$ cat config.mk
export PLATFORM = ihp-sg13g2
export DESIGN_NAME = fetch_stage_flat
export DESIGN_NICKNAME = d
export VERILOG_FILES = /design/src/rtl/fetch_stage_if.sv /design/src/rtl/fetch_stage.sv /design/src/flat_wrapper.sv
export SDC_FILE = /design/constraint.sdc
export NUM_CORES = 1
export LEC_CHECK = 0
export ABC_AREA = 1
export BUFFER_PORTS_ARGS = -buffer_cell sg13g2_buf_4
export CAP_MARGIN = 0
export CORE_UTILIZATION = 52
export CTS_CLUSTER_DIAMETER = 30
export CTS_CLUSTER_SIZE = 6
export DETAILED_ROUTE_END_ITERATION = 10
export PLACE_DENSITY = 0.82
export SYNTH_ARGS = -nofsm -noshare
export SYNTH_HDL_FRONTEND = slang
export SYNTH_SLANG_ARGS = --single-unit
$ cat constraint.sdc
create_clock -name clk -period 1.3 [get_ports clk]
set_input_delay 0.065 -clock clk [delete_from_list [all_inputs] [get_ports clk]]
set_output_delay 0.065 -clock clk [all_outputs]
set_load 0.03 [all_outputs]
$ cat src/rtl/fetch_stage_if.sv
// Instruction-memory port A between the fetch stage (master) and the memory (slave).
// The read is combinational: imem_rdata is valid in the same cycle as imem_addr.
interface fetch_stage_if #(
    parameter int ADDR_W  = 8,
    parameter int INSTR_W = 8
);
    logic [ADDR_W-1:0]  imem_addr;
    logic [INSTR_W-1:0] imem_rdata;

    modport master (output imem_addr, input  imem_rdata);
    modport slave  (input  imem_addr, output imem_rdata);
endinterface

$ cat src/rtl/fetch_stage.sv
// Instruction-fetch front end: PC, boot/interrupt vector loads, IF/ID register, stall/flush/redirect.
// Define FETCH_INTR_EDGE_EN for rising-edge interrupt requests; the default is level-sensitive.
module fetch_stage #(
    parameter int                   ADDR_W       = 8,
    parameter int                   INSTR_W      = 8,
    parameter logic [ADDR_W-1:0]    RST_VEC_ADDR = '0,
    parameter logic [ADDR_W-1:0]    INT_VEC_ADDR = ADDR_W'(1),
    parameter logic [INSTR_W-1:0]   INT_INSTR    = INSTR_W'(8'hB8),
    parameter logic [INSTR_W-1:0]   NOP_INSTR    = '0
) (
    input  logic                clk,
    input  logic                rst,
    fetch_stage_if.master       imem,
    input  logic                pc_write_en,
    input  logic                if_id_write_en,
    input  logic                flush,
    input  logic                redirect_valid,
    input  logic [ADDR_W-1:0]   redirect_addr,
    input  logic                intr,
    input  logic                reti,
    output logic                intr_ack,
    output logic [ADDR_W-1:0]   saved_pc,
    output logic [ADDR_W-1:0]   pc,
    output logic [INSTR_W-1:0]  if_id_instr,
    output logic [ADDR_W-1:0]   if_id_pc_plus1,
    output logic                if_id_valid
);

    typedef enum logic [1:0] {BOOT, RUN, INT_VEC} state_t;

    state_t             state;
    logic               in_isr;
    logic               pending;
    logic               pending_next;
    logic               take;
    logic [ADDR_W-1:0]  fetch_addr;
    logic [ADDR_W-1:0]  pc_plus1;
    logic [ADDR_W-1:0]  vec_pc;

    assign pc_plus1 = pc + ADDR_W'(1);
    assign vec_pc   = imem.imem_rdata[ADDR_W-1:0];

    // NOTE: give every always_comb output a default before any branch so no latch is inferred.
    always_comb begin
        fetch_addr = pc;
        case (state)
            BOOT:    fetch_addr = RST_VEC_ADDR;
            INT_VEC: fetch_addr = INT_VEC_ADDR;
            default: fetch_addr = pc;
        endcase
    end

    assign imem.imem_addr = fetch_addr;

    // Take only on a clean RUN cycle; in_isr is the pre-edge value, so a coincident reti cannot enable it.
    assign take = (state == RUN) && !redirect_valid && pending && !in_isr &&
                  pc_write_en && if_id_write_en && !flush;

`ifdef FETCH_INTR_EDGE_EN
    logic intr_d;

    always_ff @(posedge clk or posedge rst) begin
        if (rst) intr_d <= 1'b0;
        else     intr_d <= intr;
    end

    assign pending_next = (pending && !take) || (intr && !intr_d);
`else
    assign pending_next = take ? 1'b0 : intr;
`endif

    // NOTE: sequential state uses non-blocking assignments only, so every read sees pre-edge values.
    always_ff @(posedge clk or posedge rst) begin
        if (rst) begin
            state          <= BOOT;
            pc             <= '0;
            if_id_instr    <= NOP_INSTR;
            if_id_pc_plus1 <= '0;
            if_id_valid    <= 1'b0;
            saved_pc       <= '0;
            intr_ack       <= 1'b0;
            in_isr         <= 1'b0;
            pending        <= 1'b0;
        end else begin
            intr_ack <= 1'b0;
            pending  <= pending_next;
            if (reti) in_isr <= 1'b0;

            case (state)
                BOOT, INT_VEC: begin
                    pc          <= vec_pc;
                    if_id_instr <= NOP_INSTR;
                    if_id_valid <= 1'b0;
                    state       <= RUN;
                end
                RUN: begin
                    if (redirect_valid) begin
                        pc          <= redirect_addr;
                        if_id_instr <= NOP_INSTR;
                        if_id_valid <= 1'b0;
                    end else if (take) begin
                        // The injected instruction carries the interrupted PC as its return address.
                        if_id_instr    <= INT_INSTR;
                        if_id_valid    <= 1'b1;
                        if_id_pc_plus1 <= pc;
                        saved_pc       <= pc;
                        in_isr         <= 1'b1;
                        intr_ack       <= 1'b1;
                        state          <= INT_VEC;
                    end else begin
                        if (pc_write_en) pc <= pc_plus1;
                        if (flush) begin
                            if_id_instr <= NOP_INSTR;
                            if_id_valid <= 1'b0;
                        end else if (if_id_write_en) begin
                            if_id_instr    <= imem.imem_rdata;
                            if_id_pc_plus1 <= pc_plus1;
                            if_id_valid    <= 1'b1;
                        end
                    end
                end
                default: state <= BOOT;
            endcase
        end
    end

endmodule
$ cat src/flat_wrapper.sv
// flat-port wrapper written by rule: the top's interface ports become plain ports
module fetch_stage_flat 
#(
    parameter int                   ADDR_W       = 8,
    parameter int                   INSTR_W      = 8,
    parameter logic [ADDR_W-1:0]    RST_VEC_ADDR = '0,
    parameter logic [ADDR_W-1:0]    INT_VEC_ADDR = ADDR_W'(1),
    parameter logic [INSTR_W-1:0]   INT_INSTR    = INSTR_W'(8'hB8),
    parameter logic [INSTR_W-1:0]   NOP_INSTR    = '0
)
  (clk, rst, pc_write_en, if_id_write_en, flush, redirect_valid, redirect_addr, intr, reti, intr_ack, saved_pc, pc, if_id_instr, if_id_pc_plus1, if_id_valid, imem_imem_addr, imem_imem_rdata);
  fetch_stage_if #(.ADDR_W(ADDR_W), .INSTR_W(INSTR_W)) imem_i ();
  input  logic clk;
  input  logic rst;
  input  logic pc_write_en;
  input  logic if_id_write_en;
  input  logic flush;
  input  logic redirect_valid;
  input  logic [ADDR_W-1:0] redirect_addr;
  input  logic intr;
  input  logic reti;
  output logic intr_ack;
  output logic [ADDR_W-1:0] saved_pc;
  output logic [ADDR_W-1:0] pc;
  output logic [INSTR_W-1:0] if_id_instr;
  output logic [ADDR_W-1:0] if_id_pc_plus1;
  output logic if_id_valid;
  output wire logic [$bits(imem_i.imem_addr)-1:0] imem_imem_addr;
  input wire logic [$bits(imem_i.imem_rdata)-1:0] imem_imem_rdata;
  assign imem_imem_addr = imem_i.imem_addr;
  assign imem_i.imem_rdata = imem_imem_rdata;
  fetch_stage #(.ADDR_W(ADDR_W), .INSTR_W(INSTR_W), .RST_VEC_ADDR(RST_VEC_ADDR), .INT_VEC_ADDR(INT_VEC_ADDR), .INT_INSTR(INT_INSTR), .NOP_INSTR(NOP_INSTR)) u_core (.clk(clk), .rst(rst), .imem(imem_i), .pc_write_en(pc_write_en), .if_id_write_en(if_id_write_en), .flush(flush), .redirect_valid(redirect_valid), .redirect_addr(redirect_addr), .intr(intr), .reti(reti), .intr_ack(intr_ack), .saved_pc(saved_pc), .pc(pc), .if_id_instr(if_id_instr), .if_id_pc_plus1(if_id_pc_plus1), .if_id_valid(if_id_valid));
endmodule
$ cat ihp-sg13g2_excerpts/config.mk
# Some lines of ihp-sg13g2/config.mk
# A value set with ?= is a default, which the design's own settings replace.
export DONT_USE_CELLS += \
sg13g2_lgcp_1 \
sg13g2_sighold \
sg13g2_slgcp_1 \
sg13g2_dfrbp_2
export CORE_MARGIN ?= 17.5
export PLACE_DENSITY ?= 0.65
export MIN_ROUTING_LAYER    ?= Metal2
export MAX_ROUTING_LAYER    ?= Metal5
$ cat ihp-sg13g2_excerpts/tech.lef
# Some lines of ihp-sg13g2/lef/sg13g2_tech.lef
LAYER Metal2
  TYPE ROUTING ;
  DIRECTION VERTICAL ;
  PITCH 0.48 ;
  WIDTH 0.20 ;
END Metal2
LAYER Metal3
  TYPE ROUTING ;
  DIRECTION HORIZONTAL ;
  PITCH 0.42 ;
  WIDTH 0.20 ;
END Metal3
LAYER Metal4
  TYPE ROUTING ;
  DIRECTION VERTICAL ;
  PITCH 0.48 ;
  WIDTH 0.20 ;
END Metal4
LAYER Metal5
  TYPE ROUTING ;
  DIRECTION HORIZONTAL ;
  PITCH 0.42 ;
  WIDTH 0.20 ;
END Metal5
# Some lines of ihp-sg13g2/lef/sg13g2_stdcell.lef
SITE CoreSite
  CLASS CORE ;
  SIZE 0.48 BY 3.78 ;
END CoreSite
$ cat ihp-sg13g2_excerpts/setRC.tcl
# Some lines of ihp-sg13g2/setRC.tcl
# Resistance in kohm and capacitance in pF, per um of wire. Final timing uses extracted values instead.
set_layer_rc -layer Metal2 -resistance 2.53519E-03 -capacitance 1.69121E-04
set_layer_rc -layer Metal3 -resistance 1.54329E-03 -capacitance 1.82832E-04
set_layer_rc -layer Metal4 -resistance 6.31424E-04 -capacitance 1.66454E-04
set_layer_rc -layer Metal5 -resistance 6.84051E-04 -capacitance 8.57431E-05
set_wire_rc -signal -resistance 2.07259E-03 -capacitance 1.73072E-04
set_wire_rc -clock -resistance 2.48603E-03 -capacitance 1.44812E-04
$ cat ihp-sg13g2_excerpts/cells.lib
/* An excerpt, not the whole library; the values are those that the flow read. It holds, for a
   selection of cell families, the type with the most instances after synthesis of run 1. It also
   covers part of the worst setup path after layout of run 1. Some of that path's arcs have their
   delay table, with only the index points near the path's slews and loads. Where several tables fit
   an arc's edges, the slowest sets its delay; tables that set no delay on this path are left out.
   Everything else is left out. */
/* ihp-sg13g2/lib/sg13g2_stdcell_typ_1p20V_25C.lib */
library (sg13g2_stdcell_typ_1p20V_25C) {
  delay_model : table_lookup;
  capacitive_load_unit (1,pf);
  leakage_power_unit : "1pW";
  time_unit : "1ns";
  voltage_unit : "1V";
  nom_temperature : 25;
  nom_voltage : 1.2;
  operating_conditions (sg13g2_stdcell_typ_1p20V_25C) {
    process : 1;
    temperature : 25;
    voltage : 1.2;
  }
  lu_table_template (TIMING_DELAY_7x7ds1) {
    variable_1 : input_net_transition;
    variable_2 : total_output_net_capacitance;
  }
  cell (sg13g2_a22oi_1) {
    area : 10.8486;
    pin (Y) {
      direction : "output";
      function : "!((A1*A2)+(B1*B2))";
      timing () {
        related_pin : "B2";
        timing_sense : negative_unate;
        timing_type : combinational;
        when : "(A1 * !A2)";
        cell_rise (TIMING_DELAY_7x7ds1) {
          index_1 ("0.0186, 0.0966");
          index_2 ("0.001, 0.0234");
          values ( \
            "0.0488768, 0.181292", \
            "0.0767183, 0.216653" \
          );
        }
      }
    }
    pin (A1) {
      direction : "input";
      capacitance : 0.00310361;
      rise_capacitance : 0.00308057;
      fall_capacitance : 0.00312665;
    }
    pin (A2) {
      direction : "input";
      capacitance : 0.00309569;
      rise_capacitance : 0.00314706;
      fall_capacitance : 0.00304433;
    }
    pin (B1) {
      direction : "input";
      capacitance : 0.00303787;
      rise_capacitance : 0.00317505;
      fall_capacitance : 0.0029007;
    }
    pin (B2) {
      direction : "input";
      capacitance : 0.00301539;
      rise_capacitance : 0.00307879;
      fall_capacitance : 0.002952;
    }
  }
  cell (sg13g2_buf_2) {
    area : 9.072;
    pin (X) {
      direction : "output";
      function : "A";
      timing () {
        related_pin : "A";
        timing_sense : positive_unate;
        timing_type : combinational;
        cell_rise (TIMING_DELAY_7x7ds1) {
          index_1 ("0.0186, 0.0966");
          index_2 ("0.001, 0.0468, 0.078");
          values ( \
            "0.0560683, 0.126202, 0.169967", \
            "0.0935084, 0.164723, 0.20844" \
          );
        }
      }
    }
    pin (A) {
      direction : "input";
      capacitance : 0.00261926;
      rise_capacitance : 0.002663;
      fall_capacitance : 0.00257552;
    }
  }
  cell (sg13g2_dfrbpq_1) {
    area : 48.9888;
    cell_leakage_power : 510.516;
    pin (Q) {
      direction : "output";
      function : "IQ";
      timing () {
        related_pin : "CLK";
        timing_sense : non_unate;
        timing_type : rising_edge;
        cell_rise (TIMING_DELAY_7x7ds1) {
          index_1 ("0.0186, 0.0966");
          index_2 ("0.001, 0.0234");
          values ( \
            "0.156312, 0.221556", \
            "0.193883, 0.259702" \
          );
        }
      }
    }
    pin (CLK) {
      direction : "input";
      capacitance : 0.00276968;
      rise_capacitance : 0.00296935;
      fall_capacitance : 0.00253673;
    }
    pin (D) {
      direction : "input";
      capacitance : 0.00141962;
      rise_capacitance : 0.00140953;
      fall_capacitance : 0.00142972;
    }
    pin (RESET_B) {
      direction : "input";
      capacitance : 0.00508666;
      rise_capacitance : 0.00509659;
      fall_capacitance : 0.00507838;
    }
    ff (IQ,IQN) {
      clear : "RESET_B'";
      clocked_on : "CLK";
      next_state : "D";
    }
  }
  cell (sg13g2_inv_1) {
    area : 5.4432;
    cell_leakage_power : 63.0032;
    pin (Y) {
      direction : "output";
      function : "!(A)";
    }
    pin (A) {
      direction : "input";
      capacitance : 0.00286745;
      rise_capacitance : 0.0029192;
      fall_capacitance : 0.00281571;
    }
  }
  cell (sg13g2_nand2_1) {
    area : 7.2576;
    cell_leakage_power : 81.2456;
    pin (Y) {
      direction : "output";
      function : "!(A*B)";
    }
    pin (A) {
      direction : "input";
      capacitance : 0.00288593;
      rise_capacitance : 0.00292764;
      fall_capacitance : 0.00284422;
    }
    pin (B) {
      direction : "input";
      capacitance : 0.00297812;
      rise_capacitance : 0.00309603;
      fall_capacitance : 0.0028602;
    }
  }
  cell (sg13g2_nand2b_2) {
    area : 14.5152;
    pin (Y) {
      direction : "output";
      function : "!(!A_N*B)";
      timing () {
        related_pin : "B";
        timing_sense : negative_unate;
        timing_type : combinational;
        cell_rise (TIMING_DELAY_7x7ds1) {
          index_1 ("0.0966, 0.174");
          index_2 ("0.001, 0.0468, 0.078");
          values ( \
            "0.0386663, 0.129232, 0.174052", \
            "0.0476274, 0.162803, 0.213004" \
          );
        }
      }
    }
    pin (A_N) {
      direction : "input";
      capacitance : 0.00219968;
      rise_capacitance : 0.00223209;
      fall_capacitance : 0.00216728;
    }
    pin (B) {
      direction : "input";
      capacitance : 0.00561566;
      rise_capacitance : 0.00570838;
      fall_capacitance : 0.00552294;
    }
  }
  cell (sg13g2_nor2_2) {
    area : 10.8864;
    pin (Y) {
      direction : "output";
      function : "!(A+B)";
      timing () {
        related_pin : "A";
        timing_sense : negative_unate;
        timing_type : combinational;
        cell_rise (TIMING_DELAY_7x7ds1) {
          index_1 ("0.0186, 0.0966");
          index_2 ("0.001, 0.0234");
          values ( \
            "0.0393946, 0.106203", \
            "0.0627281, 0.136898" \
          );
        }
      }
    }
    pin (A) {
      direction : "input";
      capacitance : 0.00580332;
      rise_capacitance : 0.0057576;
      fall_capacitance : 0.00584904;
    }
    pin (B) {
      direction : "input";
      capacitance : 0.00560432;
      rise_capacitance : 0.00575112;
      fall_capacitance : 0.00545751;
    }
  }
  cell (sg13g2_o21ai_1) {
    area : 9.072;
    cell_leakage_power : 126.64;
    pin (Y) {
      direction : "output";
      function : "!((A1+A2)*B1)";
    }
    pin (A1) {
      direction : "input";
      capacitance : 0.00337155;
      rise_capacitance : 0.00346418;
      fall_capacitance : 0.00327892;
    }
    pin (A2) {
      direction : "input";
      capacitance : 0.0033406;
      rise_capacitance : 0.00352754;
      fall_capacitance : 0.00315366;
    }
    pin (B1) {
      direction : "input";
      capacitance : 0.00320963;
      rise_capacitance : 0.00329962;
      fall_capacitance : 0.00311964;
    }
  }
}
### Yosys cells after proc, flatten, opt, wreduce, memory -nomap -nowiden

Index checks and enable logic that the tools add are counted.

* bits in registers: 38
* output and inout port bits: 42

* $add $sub $neg: 1
* equality and inequality tests: 8
* multiplexer cells: 29
* bitwise operators: 1
* reductions and logical operators: 18

Operators with widths (number)
* $mux 8: 10
* $pmux 8 s2: 3
* $mux 1: 12
* $add 8x1->8 const B: 1
* $logic_and 1x1->1: 6
* $ne 3x3->1 const B: 2
* $reduce_and 3->1: 2
* $ne 5x4->1 const B: 1
* $mux 2: 2
* $ne 2x1->1 const B: 2
* $pmux 2 s2: 1
* $reduce_and 2->1: 2
* $reduce_and 4->1: 1
* $reduce_bool 2->1: 2
* $logic_not 1->1: 3
* $eq 2x1->1 const B: 1
* $eq 2x2->1 const B: 1
* $logic_not 2->1: 1
* $ne 2x2->1 const B: 1
* $pmux 1 s2: 1
* $reduce_or 2->1: 1
* $not 1->1: 1

### Longest topological paths before layout

Gate-level depths: netlist of run 1.

* depth in word-level cells: 10
* depth in mapped cells: 10

### Least setup slack after synthesis of run 1

No wires, ideal clock.

* path kind: register to register
* start: reg u_core.pc[0]
* end: reg u_core.pc[6]
* arrival: 1033 ps
* data required time: 1181 ps
* path slack: 147 ps
* stages on the path, launching flop included: 9
* path buffers: 0
* path through: dfrbpq_1 > nand3_1 > nor3_2 > nand3_1 > nor2b_1 > nand2_1 > nand2_1 > nand2b_1 > nand2_1

* word-level cells in the longest chain between the ends: 5

RTL lines
* start, declared: RTL line fetch_stage.sv:23 `output logic [ADDR_W-1:0] pc,`
* start signal, assigned: RTL line fetch_stage.sv:91 `pc <= vec_pc;`
* start signal, assigned: RTL line fetch_stage.sv:98 `pc <= redirect_addr;`
* start signal, assigned: RTL line fetch_stage.sv:111 `if (pc_write_en) pc <= pc_plus1;`
* $add 8x1->8: RTL line fetch_stage.sv:40 `assign pc_plus1 = pc + ADDR_W'(1);`
* $mux 8: RTL line fetch_stage.sv:111
* $mux 8: RTL line fetch_stage.sv:101 `end else if (take) begin`
* $mux 8: RTL line fetch_stage.sv:97 `if (redirect_valid) begin`
* $pmux 8 s2: RTL line fetch_stage.sv:89 `case (state)`

Every way passes these cells. The select of a mux whose other input is x is not followed.
A chain may end at the register's enable or synchronous reset.

### Worst setup path in the final report of run 1

* start: reg u_core.state[0]
* end: reg u_core.pc[3]

* word-level cells in the longest chain between the ends: 9
* elaborated cells on any way between the ends: 15

RTL lines
* start, declared: RTL line fetch_stage.sv:31 `state_t state;`
* start signal, assigned: RTL line fetch_stage.sv:75 `state <= BOOT;`
* start signal, assigned: RTL line fetch_stage.sv:94 `state <= RUN;`
* start signal, assigned: RTL line fetch_stage.sv:109 `state <= INT_VEC;`
* $eq 2x1->1: RTL line fetch_stage.sv:56, fetch_stage.sv:89
* $logic_and 1x1->1 (4 in a row): RTL line fetch_stage.sv:56 `assign take = (state == RUN) && !redirect_valid && pending && !in_isr &&`
* $logic_and 1x1->1 (2 in a row): RTL line fetch_stage.sv:57 `pc_write_en && if_id_write_en && !flush;`
* $ne 3x3->1 (no line)
* $reduce_and 3->1 (no line)

Parallel ways exist; a longest one is shown, timed or not.

### Cells and area after synthesis of run 1, for the excerpt's cell types

Instances and area
* inv_1: number 41, area of all instances 223.2 um2
* dfrbpq_1: number 38, area of all instances 1861.6 um2
* o21ai_1: number 33, area of all instances 299.4 um2
* nand2_1: number 31, area of all instances 225.0 um2
* a22oi_1: number 11, area of all instances 119.3 um2
* nor2_2: number 2, area of all instances 21.8 um2
* buf_2: number 2, area of all instances 18.1 um2
* nand2b_2: number 1, area of all instances 14.5 um2
* other types (18): number 65, area of all instances 694.9 um2
* all cells: number 224, area of all instances 3477.8 um2

### Cell delays on the worst setup path of the routed design of run 1

With extracted wires. A load is pins plus wire; the timer also models wire resistance, so a delay can differ from the table's value at that load.

* path kind: register to register
* launch clock arrival: 0.2205 ns

Arcs
* dfrbpq_1: arc CLK -> Q, edges rise -> rise, wire delay to the input 0.0000 ns, input slew 0.0382 ns, output load 0.0097 pF, arc delay 0.1911 ns, output arrival 0.4115 ns
* inv_2: arc A -> Y, edges rise -> fall, wire delay to the input 0.0001 ns, input slew 0.0488 ns, output load 0.0308 pF, arc delay 0.0663 ns, output arrival 0.4779 ns
* nor2_2: arc A -> Y, edges fall -> rise, wire delay to the input 0.0002 ns, input slew 0.0582 ns, output load 0.0218 pF, arc delay 0.1167 ns, output arrival 0.5948 ns
* inv_4: arc A -> Y, edges rise -> fall, wire delay to the input 0.0003 ns, input slew 0.1105 ns, output load 0.0228 pF, arc delay 0.0546 ns, output arrival 0.6498 ns
* nor3_2: arc C -> Y, edges fall -> rise, wire delay to the input 0.0001 ns, input slew 0.0374 ns, output load 0.0188 pF, arc delay 0.1328 ns, output arrival 0.7827 ns
* nand2_2: arc B -> Y, edges rise -> fall, wire delay to the input 0.0001 ns, input slew 0.1482 ns, output load 0.0332 pF, arc delay 0.1535 ns, output arrival 0.9362 ns
* nand2b_2: arc B -> Y, edges fall -> rise, wire delay to the input 0.0008 ns, input slew 0.1215 ns, output load 0.0321 pF, arc delay 0.1082 ns, output arrival 1.0453 ns
* buf_2: arc A -> X, edges rise -> rise, wire delay to the input 0.0003 ns, input slew 0.0921 ns, output load 0.0290 pF, arc delay 0.1346 ns, output arrival 1.1802 ns
* a21oi_1: arc B1 -> Y, edges rise -> fall, wire delay to the input 0.0004 ns, input slew 0.0697 ns, output load 0.0038 pF, arc delay 0.0449 ns, output arrival 1.2254 ns
* a22oi_1: arc B2 -> Y, edges fall -> rise, wire delay to the input 0.0000 ns, input slew 0.0504 ns, output load 0.0040 pF, arc delay 0.0785 ns, output arrival 1.3040 ns

* arrival: 1.3040 ns
* data required time: 1.3920 ns
* path slack: 0.0880 ns

==> flow_summary.json, run 1 <==
{
  "status": "completed",
  "dieArea_um2": 13600,
  "netlist_top_cells_area": "dfrbpq_1 54%, o21ai_1 8.6%, nand2_1 6.5%, inv_1 6.4%, a21oi_1 5.5%",
  "synth.most_common_cell": "inv_1",
  "clkLatencyLatePin_ns": 0.22,
  "htreeDepth": 3,
  "startpoint_type": "flip-flop",
  "track_usage": 0.0809,
  "synth-compound-area-share": 0.190,
  "timing.slew.headroom": 0.913,
  "cts_sinks": 38,
  "timing.rr.start": "u_core.state[0]$_DFFE_PP0P_",
  "reg2reg_setup_slack_ns": 0.09,
  "ys_seq_area_frac": 0.535,
  "crit_family": "simple AND/OR/NAND/NOR gates",
  "port_buffers": 65,
  "finalHoldViolCount": 0,
  "hold_ws_ns": 0.0198,
  "rsz0062_at_grt": "false",
  "drt_wl_total_mm": 7.82,
  "syn-num-nets": 248,
  "p_per_area_nw_per_um2": 733,
  "place_hpwl_mm": 6.12,
  "grt_pass1_wl_mm": 12.2,
  "use_metal2": 0.220,
  "yosysTopAreaCell": "dfrbpq_1",
  "register_area_um2": 1860,
  "antenna_found_initial": 0,
  "antenna_cells": 0,
  "worst_slew_pin_slew_ns": 0.217,
  "fill_cells": 313,
  "fanout_violations": 0,
  "ys_types": 26,
  "grt_pass1_vias": 1891,
  "drt_iter0_drc": 77,
  "crit_buf_inv": 3,
  "hp-start": "imem_imem_rdata[0]",
  "start_util": 0.540,
  "synth_commonest_cells": "41 x inv_1, 38 x dfrbpq_1, 33 x o21ai_1, 31 x nand2_1, 21 x a21oi_1",
  "clock_skew_ns": 0.00438,
  "synthMuxAreaShare": 0.0104,
  "well_tap_count": 0,
  "gr-total-overflow": 0,
  "worst_ir_drop_vdd_mv": 8.60,
  "rr_worst_depth": 9,
  "numCtsBuffers": 9,
  "synth_ff_type": "dfrbpq_1",
  "period_share": 0.932,
  "grt_busiest_layer": "Metal2",
  "drt-pass1-iter-count": 4,
  "cp_slowest_cell": "dfrbpq_1",
  "drt-vias-per-instance": 5.69,
  "design.core.area_um2": 6440,
  "drive_above_1_share": 0.281,
  "synth_comb_area_leader": "compound AO/OA/AOI/OAI gates",
  "fin_crit_ns": 1.21,
  "cap_violations": 0,
  "max_stage_delay_ns": 0.19,
  "crit_type": "flip-flop to flip-flop",
  "critical_path_required_ns": 1.39,
  "cp.arrival_ns": 1.30,
  "row_count": 21,
  "area_growth_pct": 36.4,
  "synth_top_area_share": 0.535,
  "synth_area_um2": 3480,
  "crit_fanout": 8,
  "synthXorXnorAreaFrac": 0.0125,
  "path_cells": "inv_2 -> nor2_2 -> inv_4 -> nor3_2 -> nand2_2 -> nand2b_2 -> buf_2 -> a21oi_1 -> a22oi_1",
  "ant_nets": 0,
  "cp-startpoint": "u_core.state[0]$_DFFE_PP0P_",
  "yosysWarnings": 1,
  "reg2reg_to": "u_core.pc[3]$_DFFE_PP0P_",
  "wl_metal3_mm": 3.28,
  "dr_wl_metal4_um": 300,
  "worstHoldPathType": "input port to flip-flop",
  "wl_per_cell_um": 23.9,
  "vias": 1861,
  "path_clk_slew_ns": 0.04,
  "route.detailed.drc": 0,
  "multi_input_area_um2": 1230,
  "crit_path_end_kind": "flip-flop",
  "whs_endpoint": "u_core.if_id_instr[0]$_DFFE_PP0P_",
  "final_nets": 351,
  "worstHoldPathCells": 3,
  "tns_ns": 0,
  "cts_tree": "done",
  "use_metal3": 0.117,
  "die_width_um": 117,
  "io-pin-count": 66,
  "ys_seq_elements": 38,
  "die_h_um": 117,
  "avgSynthCellArea_um2": 15.5,
  "syn_inst": 224,
  "ctsRootBufferMaster": "buf_4",
  "yosys.area_share.simple": 0.140,
  "clock_path_buffers": 2,
  "drv_slew": 0,
  "grt_max_degree": 9,
  "use_metal4": 0,
  "p_leak_nw": 140,
  "max_freq_ghz": 0.825,
  "place_congestion": 0.500,
  "wl_metal2_mm": 4.24,
  "final-setup-viol-count": 0
}
## final cells by class
type                       count  area share
timing repair buffer         100       0.261
multi-input combinational    131       0.259
inverter                      47      0.0577
sequential                    38       0.392
clock buffer                   9      0.0275
clock inverter                 2     0.00229
## logic make-up (layout without fill, tap and decap cells)
logic type / count (synthesis) / after routing
flops: 38 / 38
xor+xnor: 3 / 3
buf+inv: 55 / 158
compound gates: 69 / 69
simple gates: 57 / 57
mux: 2 / 2
## tightest hold or removal path: stages
cell	delay, ns
buf_4	0.06
nand3_1	0.04
o21ai_1	0.04
## per-layer routing
metal	vias up	share of wire
Metal1	973	-
Metal5	-	0
Metal4	0	0.038
Metal3	61	0.42
Metal2	827	0.54
## placed cells by master (no fill, tap or decap)
master,n
nand3b_1,1
dlygate4sd3_1,3
xnor2_1,2
nor3_2,2
nor2_1,4
o21ai_1,33
buf_2,4
nand2b_1,1
nor2b_1,3
nand2b_2,1
a21o_1,4
inv_2,4
nand3_1,8
inv_1,43
a21oi_1,21
xor2_1,1
buf_4,75
inv_4,2
nand2_1,31
nor2_2,2
mux2_1,2
nand2_2,2
a22oi_1,11
dfrbpq_1,38
buf_1,27
nand4_1,2
## per-stage QoR
stage	cell area [um2]	std cells	setup WS [ns]	utilization	total power, mW
CTS	4670	320	0.0694	0.725	3.49
floorplan	3480	224	0.147	-	2.50
global route	4740	327	0.000454	0.737	3.64
detailed placement	4500	307	0.0664	0.698	2.98
finish	4740	327	0.0880	0.737	3.48
global placement	4500	307	0.161	0.698	2.96
## timing repair
action	in CTS	in global routing
endpoints found under the setup margin	0	13
setup buffers	0	6
gates resized for setup	0	5
hold endpoints to repair	2	1
hold buffers	2	1
## worst max-delay path by stage
stage	to	slack [ns]	depth (start not counted)
floorplan	u_core.pc[6]$_DFFE_PP0P_	0.15	8
global placement	u_core.pc[0]$_DFFE_PP0P_	0.16	9
detailed placement	u_core.if_id_pc_plus1[2]$_DFFE_PP0P_	0.07	9
CTS	u_core.if_id_pc_plus1[2]$_DFFE_PP0P_	0.07	9
global route	u_core.pc[4]$_DFFE_PP0P_	0.0005	9
finish	u_core.pc[3]$_DFFE_PP0P_	0.09	9
## sequential cells by signal, indices dropped and copies added, names as in the netlist
| register | count |
|---|---|
| u_core.if_id_valid | 1 |
| u_core.state | 2 |
| u_core.intr_ack | 1 |
| u_core.pc | 8 |
| u_core.saved_pc | 8 |
| u_core.pending | 1 |
| u_core.if_id_pc_plus1 | 8 |
| u_core.if_id_instr | 8 |
| u_core.in_isr | 1 |
## where the power goes
part           internal (mW)  switching, mW
Combinational          0.445          0.567
Sequential              1.85          0.101
Clock                  0.258          0.257
No activity file was read; power rests on OpenSTA's default activity.
==> run 2, diff against run 1 <==
- SETUP_SLACK_MARGIN: not set -> 0.5
==> run 2 against run 1 <==
Against the previous run: power increased by 9.1%; critical endpoint is now u_core.pc[5]$_DFFE_PP0P_; hold slack improved by 0.0061 ns; via count increased by 19%.
==> flow_summary.json, run 2 (synthesis results as in run 1) <==
{
  "layout.cells.most_common": "buf_4",
  "antenna_found_initial": 0,
  "crit_path_frequent_cell": "inv_2",
  "clock_path_buffers": 2,
  "final-setup-viol-count": 0,
  "wl_metal3_mm": 3.83,
  "place_congestion": 0.505,
  "ctsRootBufferMaster": "buf_4",
  "finalPower_mw": 3.79,
  "finalHoldViolCount": 0,
  "status": "completed",
  "route.detailed.drc": 0,
  "dieArea_um2": 13600,
  "cap_violations": 0,
  "final_cells": 357,
  "cp_slowest_cell": "nand4_1",
  "crit_buf_inv": 3,
  "worst_slew_pin_slew_ns": 0.272,
  "p_per_area_nw_per_um2": 673,
  "cts_tree": "done",
  "clockPowerShare": 0.149,
  "clock_skew_ns": 0.0109,
  "die_h_um": 117,
  "cts_sinks": 38,
  "dr_wl_metal4_mm": 1.19,
  "drt-pass1-iter-count": 5,
  "vias": 2220,
  "start_util": 0.540,
  "drt_iter0_drc": 181,
  "seqPwrFrac": 0.521,
  "drv_slew": 0,
  "placed_cells": 305,
  "tns_ns": 0,
  "timing.slew.headroom": 0.891,
  "worstHoldPathType": "input port to flip-flop",
  "drt-vias-per-instance": 6.22,
  "place_hpwl_mm": 6.23,
  "wl_per_cell_um": 29.6,
  "clkLatencyLatePin_ns": 0.22,
  "cp.arrival_ns": 1.28,
  "p_leak_nw": 119,
  "combPwrFrac": 0.330,
  "crit_family": "simple AND/OR/NAND/NOR gates",
  "antenna_cells": 0,
  "crit_path_end_kind": "flip-flop",
  "rsz0062_at_grt": "true",
  "mostFrequentLayoutCells": "67 x buf_4, 33 x o21ai_1, 32 x inv_1, 32 x dfrbpq_1, 30 x buf_1",
  "fin_crit_ns": 1.20,
  "path_clk_slew_ns": 0.05,
  "crit_fanout": 5,
  "max_freq_ghz": 0.836,
  "grt_max_degree": 9,
  "gr-total-overflow": 0,
  "ant_nets": 0,
  "htreeDepth": 3,
  "crit_type": "flip-flop to flip-flop",
  "track_usage": 0.0915,
  "drive_above_1_share": 0.465,
  "fanout_violations": 0,
  "path_cells": "inv_2 -> nand4_1 -> inv_2 -> nand2_2 -> nand2b_2 -> buf_2 -> a21oi_1 -> a22oi_1",
  "max_stage_delay_ns": 0.19,
  "die_width_um": 117,
  "numCtsBuffers": 9,
  "wl_metal2_mm": 5.54,
  "well_tap_count": 0,
  "design.core.area_um2": 6440,
  "swShare": 0.285,
  "period_share": 0.920,
  "port_buffers": 65,
  "drt_wl_total_mm": 10.6,
  "p_int_mw": 2.71,
  "worst_ir_drop_vdd_mv": 7.02,
  "grt_pass1_wl_mm": 13.9,
  "grt_pass1_vias": 2083,
  "final_nets": 379,
  "row_count": 21,
  "area_growth_pct": 62.1,
  "startpoint_type": "flip-flop",
  "io-pin-count": 66,
  "p_switching_mw": 1.08,
  "fill_cells": 191,
  "critical_path_required_ns": 1.38
}
==> run 2: changes by cell type in the layout (fill, tap and decap cells not counted), sizes merged <==
cell         delta
buf            +31
dlygate4sd3     -1
==> run 2: timing repair <==
action,in CTS,in global routing
hold endpoints to repair,1,1
cloned,0,0
gates resized for setup,54,47
setup buffers,19,18
pin swaps,17,10
hold buffers,1,1
setup endpoints to repair,45,48
==> run 2: area by class of cell <==
| cell class | instances | area [um2] | area share |
|---|---|---|---|
| inverters | 47 | 305 | 0.0541 |
| clock buffers | 11 | 145 | 0.0257 |
| repair buffers | 128 | 1960 | 0.347 |
| multi-input cells | 131 | 1350 | 0.239 |
| clock inverters | 2 | 10.9 | 0.00193 |
| flip-flops and latches | 38 | 1870 | 0.332 |
==> run 2: power groups by stage <==
stage	clock network [mW]	logic (mW)	registers, mW
after CTS	0.548	1.09	1.97
final	0.564	1.25	1.98
after detailed placement	0	0.992	2.00
after global placement	0	0.972	1.99
after global routing	0.603	1.33	2.00
after floorplan	0	0.352	2.16
==> run 2: routing by layer <==
metal   track usage  part of all wire
Metal2        0.249              0.52
Metal3        0.129              0.36
Metal4      0.00454              0.11
Metal5            0                 0
==> run 2: worst paths after layout <==
kind / endpoint / slack (ns) / start / cells after the start
hold reg to reg: u_core.state[0]$_DFFE_PP0P_ / 0.30 / u_core.state[1]$_DFFE_PP0P_ / 1
setup reg to reg: u_core.pc[5]$_DFFE_PP0P_ / 0.10 / u_core.in_isr$_DFF_PP0_ / 8
setup / recovery: u_core.pc[5]$_DFFE_PP0P_ / 0.10 / u_core.in_isr$_DFF_PP0_ / 8
min in group asynchronous: u_core.pc[2]$_DFFE_PP0P_ / 0.08 / rst / 2
max in group asynchronous: u_core.if_id_instr[0]$_DFFE_PP0P_ / 0.74 / rst / 4
hold / removal: u_core.if_id_instr[2]$_DFFE_PP0P_ / 0.03 / imem_imem_rdata[2] / 3
==> run 2: through the flow <==
step | setup slack [ns] | hold slack [ns] | area, um2 | utilization
6_report | 0.104 | 0.0259 | 5640 | 0.875
5_1_grt | 0.0501 | 0.0123 | 5640 | 0.875
4_1_cts | 0.232 | 0.00422 | 5200 | 0.807
3_5_place_dp | 0.0888 | 0.222 | 4530 | 0.704
3_3_place_gp | 0.158 | 0.220 | 4530 | 0.704
2_1_floorplan | 0.238 | 0.139 | 3560 | -
==> run 2: tightest hold or removal path, stage by stage <==
cell,delay (ns)
buf_4,0.06
nand3_1,0.04
o21ai_1,0.05
==> run 3, diff against run 2 <==
- BUFFER_PORTS_ARGS: -buffer_cell sg13g2_buf_4 -> not set
- CORE_UTILIZATION: 52 -> 60
- DONT_BUFFER_PORTS: not set -> 1
- PLACE_DENSITY: 0.82 -> 0.79
==> run 3 against run 2 <==
Against the previous run: non-clock buffer count fell by 58; global-route usage is 0.98 points higher; critical path depth stayed put; design area decreased by 18%.
==> flow_summary.json, run 3 (synthesis results as in run 1) <==
{
  "wl_per_cell_um": 34.2,
  "ctsRootBufferMaster": "buf_4",
  "fill_cells": 160,
  "route.detailed.drc": 0,
  "drv_slew": 0,
  "critical_path_required_ns": 1.40,
  "drt_iter0_drc": 198,
  "p_per_area_nw_per_um2": 737,
  "place_congestion": 0.558,
  "timing.rr.start": "u_core.pc[2]$_DFFE_PP0P_",
  "drive_above_1_share": 0.304,
  "ant_nets": 0,
  "fanout_violations": 0,
  "startpoint_type": "flip-flop",
  "crit_type": "flip-flop to flip-flop",
  "die_h_um": 111,
  "clock_path_buffers": 2,
  "worst_slew_pin_slew_ns": 0.355,
  "cp_slowest_cell": "dfrbpq_2",
  "gr-total-overflow": 0,
  "port_buffers": 0,
  "clock_skew_ns": 0.00849,
  "die_width_um": 111,
  "grt_pass1_vias": 1876,
  "status": "completed",
  "crit_path_end_kind": "flip-flop",
  "finalHoldViolCount": 0,
  "io-pin-count": 66,
  "place_hpwl_mm": 6.04,
  "stdcell_area_um2": 4600,
  "row_count": 19,
  "multi_input_area_um2": 1330,
  "path_clk_slew_ns": 0.05,
  "p_leak_nw": 103,
  "final-setup-viol-count": 0,
  "well_tap_count": 0,
  "mostFrequentLayoutCells": "33 x inv_1, 33 x o21ai_1, 33 x dfrbpq_1",
  "hp-start": "imem_imem_rdata[2]",
  "antenna_cells": 0,
  "design.core.area_um2": 5450,
  "area_growth_pct": 32.3,
  "fin_crit_ns": 1.20,
  "clkLatencyLatePin_ns": 0.22,
  "register_area_um2": 1870,
  "dieArea_um2": 12400,
  "whs_endpoint": "u_core.pc[2]$_DFFE_PP0P_",
  "htreeDepth": 3,
  "drt-vias-per-instance": 6.96,
  "grt_max_degree": 12,
  "cap_violations": 0,
  "numCtsBuffers": 9,
  "crit_fanout": 6,
  "reg2reg_to": "u_core.pc[7]$_DFFE_PP0P_",
  "rsz0062_at_grt": "true",
  "cts_sinks": 38,
  "worstHoldPathType": "input port to flip-flop",
  "period_share": 0.920,
  "drt_wl_total_mm": 10.2,
  "drt-pass1-iter-count": 4,
  "worstHoldPathCells": 2,
  "track_usage": 0.101,
  "placed_area_um2": 3600,
  "rr_worst_depth": 8,
  "worst_ir_drop_vdd_mv": 7.60,
  "reg2reg_setup_slack_ns": 0.10,
  "final_nets": 321,
  "tns_ns": 0,
  "start_util": 0.639,
  "path_cells": "nand3_1 -> nor3_2 -> buf_1 -> nand4_1 -> nand3_1 -> nand2_1 -> nand2_2 -> nand2_1",
  "timing.slew.headroom": 0.859,
  "vias": 2082,
  "max_stage_delay_ns": 0.27,
  "cp.arrival_ns": 1.30,
  "cts_tree": "done",
  "grt_pass1_wl_mm": 13.5,
  "max_freq_ghz": 0.836,
  "antenna_found_initial": 0
}
[run 3: per-layer routing]
metal	routed length, um	track usage	vias to the layer above
Metal1	-	-	904
Metal2	4800	0.260	993
Metal3	4170	0.149	182
Metal4	1220	0.0113	3
Metal5	18	0	-
[run 3: cell type report]
type | count | area share
timing repair buffer | 70 | 0.200
clock inverter | 2 | 0.00236
clock buffer | 11 | 0.0315
inverter | 47 | 0.0713
sequential | 38 | 0.406
multi-input combinational | 131 | 0.288
[run 3: per-stage QoR]
stage	utilization	worst slack [ns]	hold WS, ns	power [mW]	std cells
floorplan	-	0.238	0.139	2.51	224
global placement	0.661	0.177	0.148	2.64	242
detailed placement	0.661	0.0187	0.155	2.66	242
CTS	0.783	0.183	0.00123	3.27	286
global route	0.845	0.0566	0.0128	3.52	299
finish	0.845	0.104	0.0188	3.39	299
[run 3: how the worst max path moves through the flow]
stage / from / end / slack [ns] / cells after the start
6_report: u_core.pc[2]$_DFFE_PP0P_ / u_core.pc[7]$_DFFE_PP0P_ / 0.10 / 8
5_1_grt: u_core.pc[2]$_DFFE_PP0P_ / u_core.pc[7]$_DFFE_PP0P_ / 0.06 / 8
4_1_cts: u_core.state[0]$_DFFE_PP0P_ / u_core.if_id_pc_plus1[2]$_DFFE_PP0P_ / 0.18 / 10
3_5_place_dp: u_core.state[0]$_DFFE_PP0P_ / u_core.if_id_pc_plus1[0]$_DFFE_PP0P_ / 0.02 / 9
3_3_place_gp: u_core.state[0]$_DFFE_PP0P_ / u_core.if_id_pc_plus1[0]$_DFFE_PP0P_ / 0.18 / 9
2_1_floorplan: u_core.pc[0]$_DFFE_PP0P_ / u_core.pc[6]$_DFFE_PP0P_ / 0.24 / 8
[run 3: timing repair]
action                                  CTS  global route
gates resized for setup                  41            40
gates cloned                              0             0
endpoints found under the setup margin   46            46
hold endpoints to repair                 11             2
hold buffers                             10             2
setup buffers                            21            11
pin swaps                                10            12
[run 3: critical path: cells and delay by family (launching register included)]
family / cells / cell delay (ns)
DFF: 1 / 0.27
and+or+nand+nor: 7 / 0.69
buffers and inverters: 1 / 0.12
[run 3: power breakdown]
part / switching [mW] / internal, mW
Clock: 0.274 / 0.276
Sequential: 0.293 / 1.86
Combinational: 0.434 / 0.262
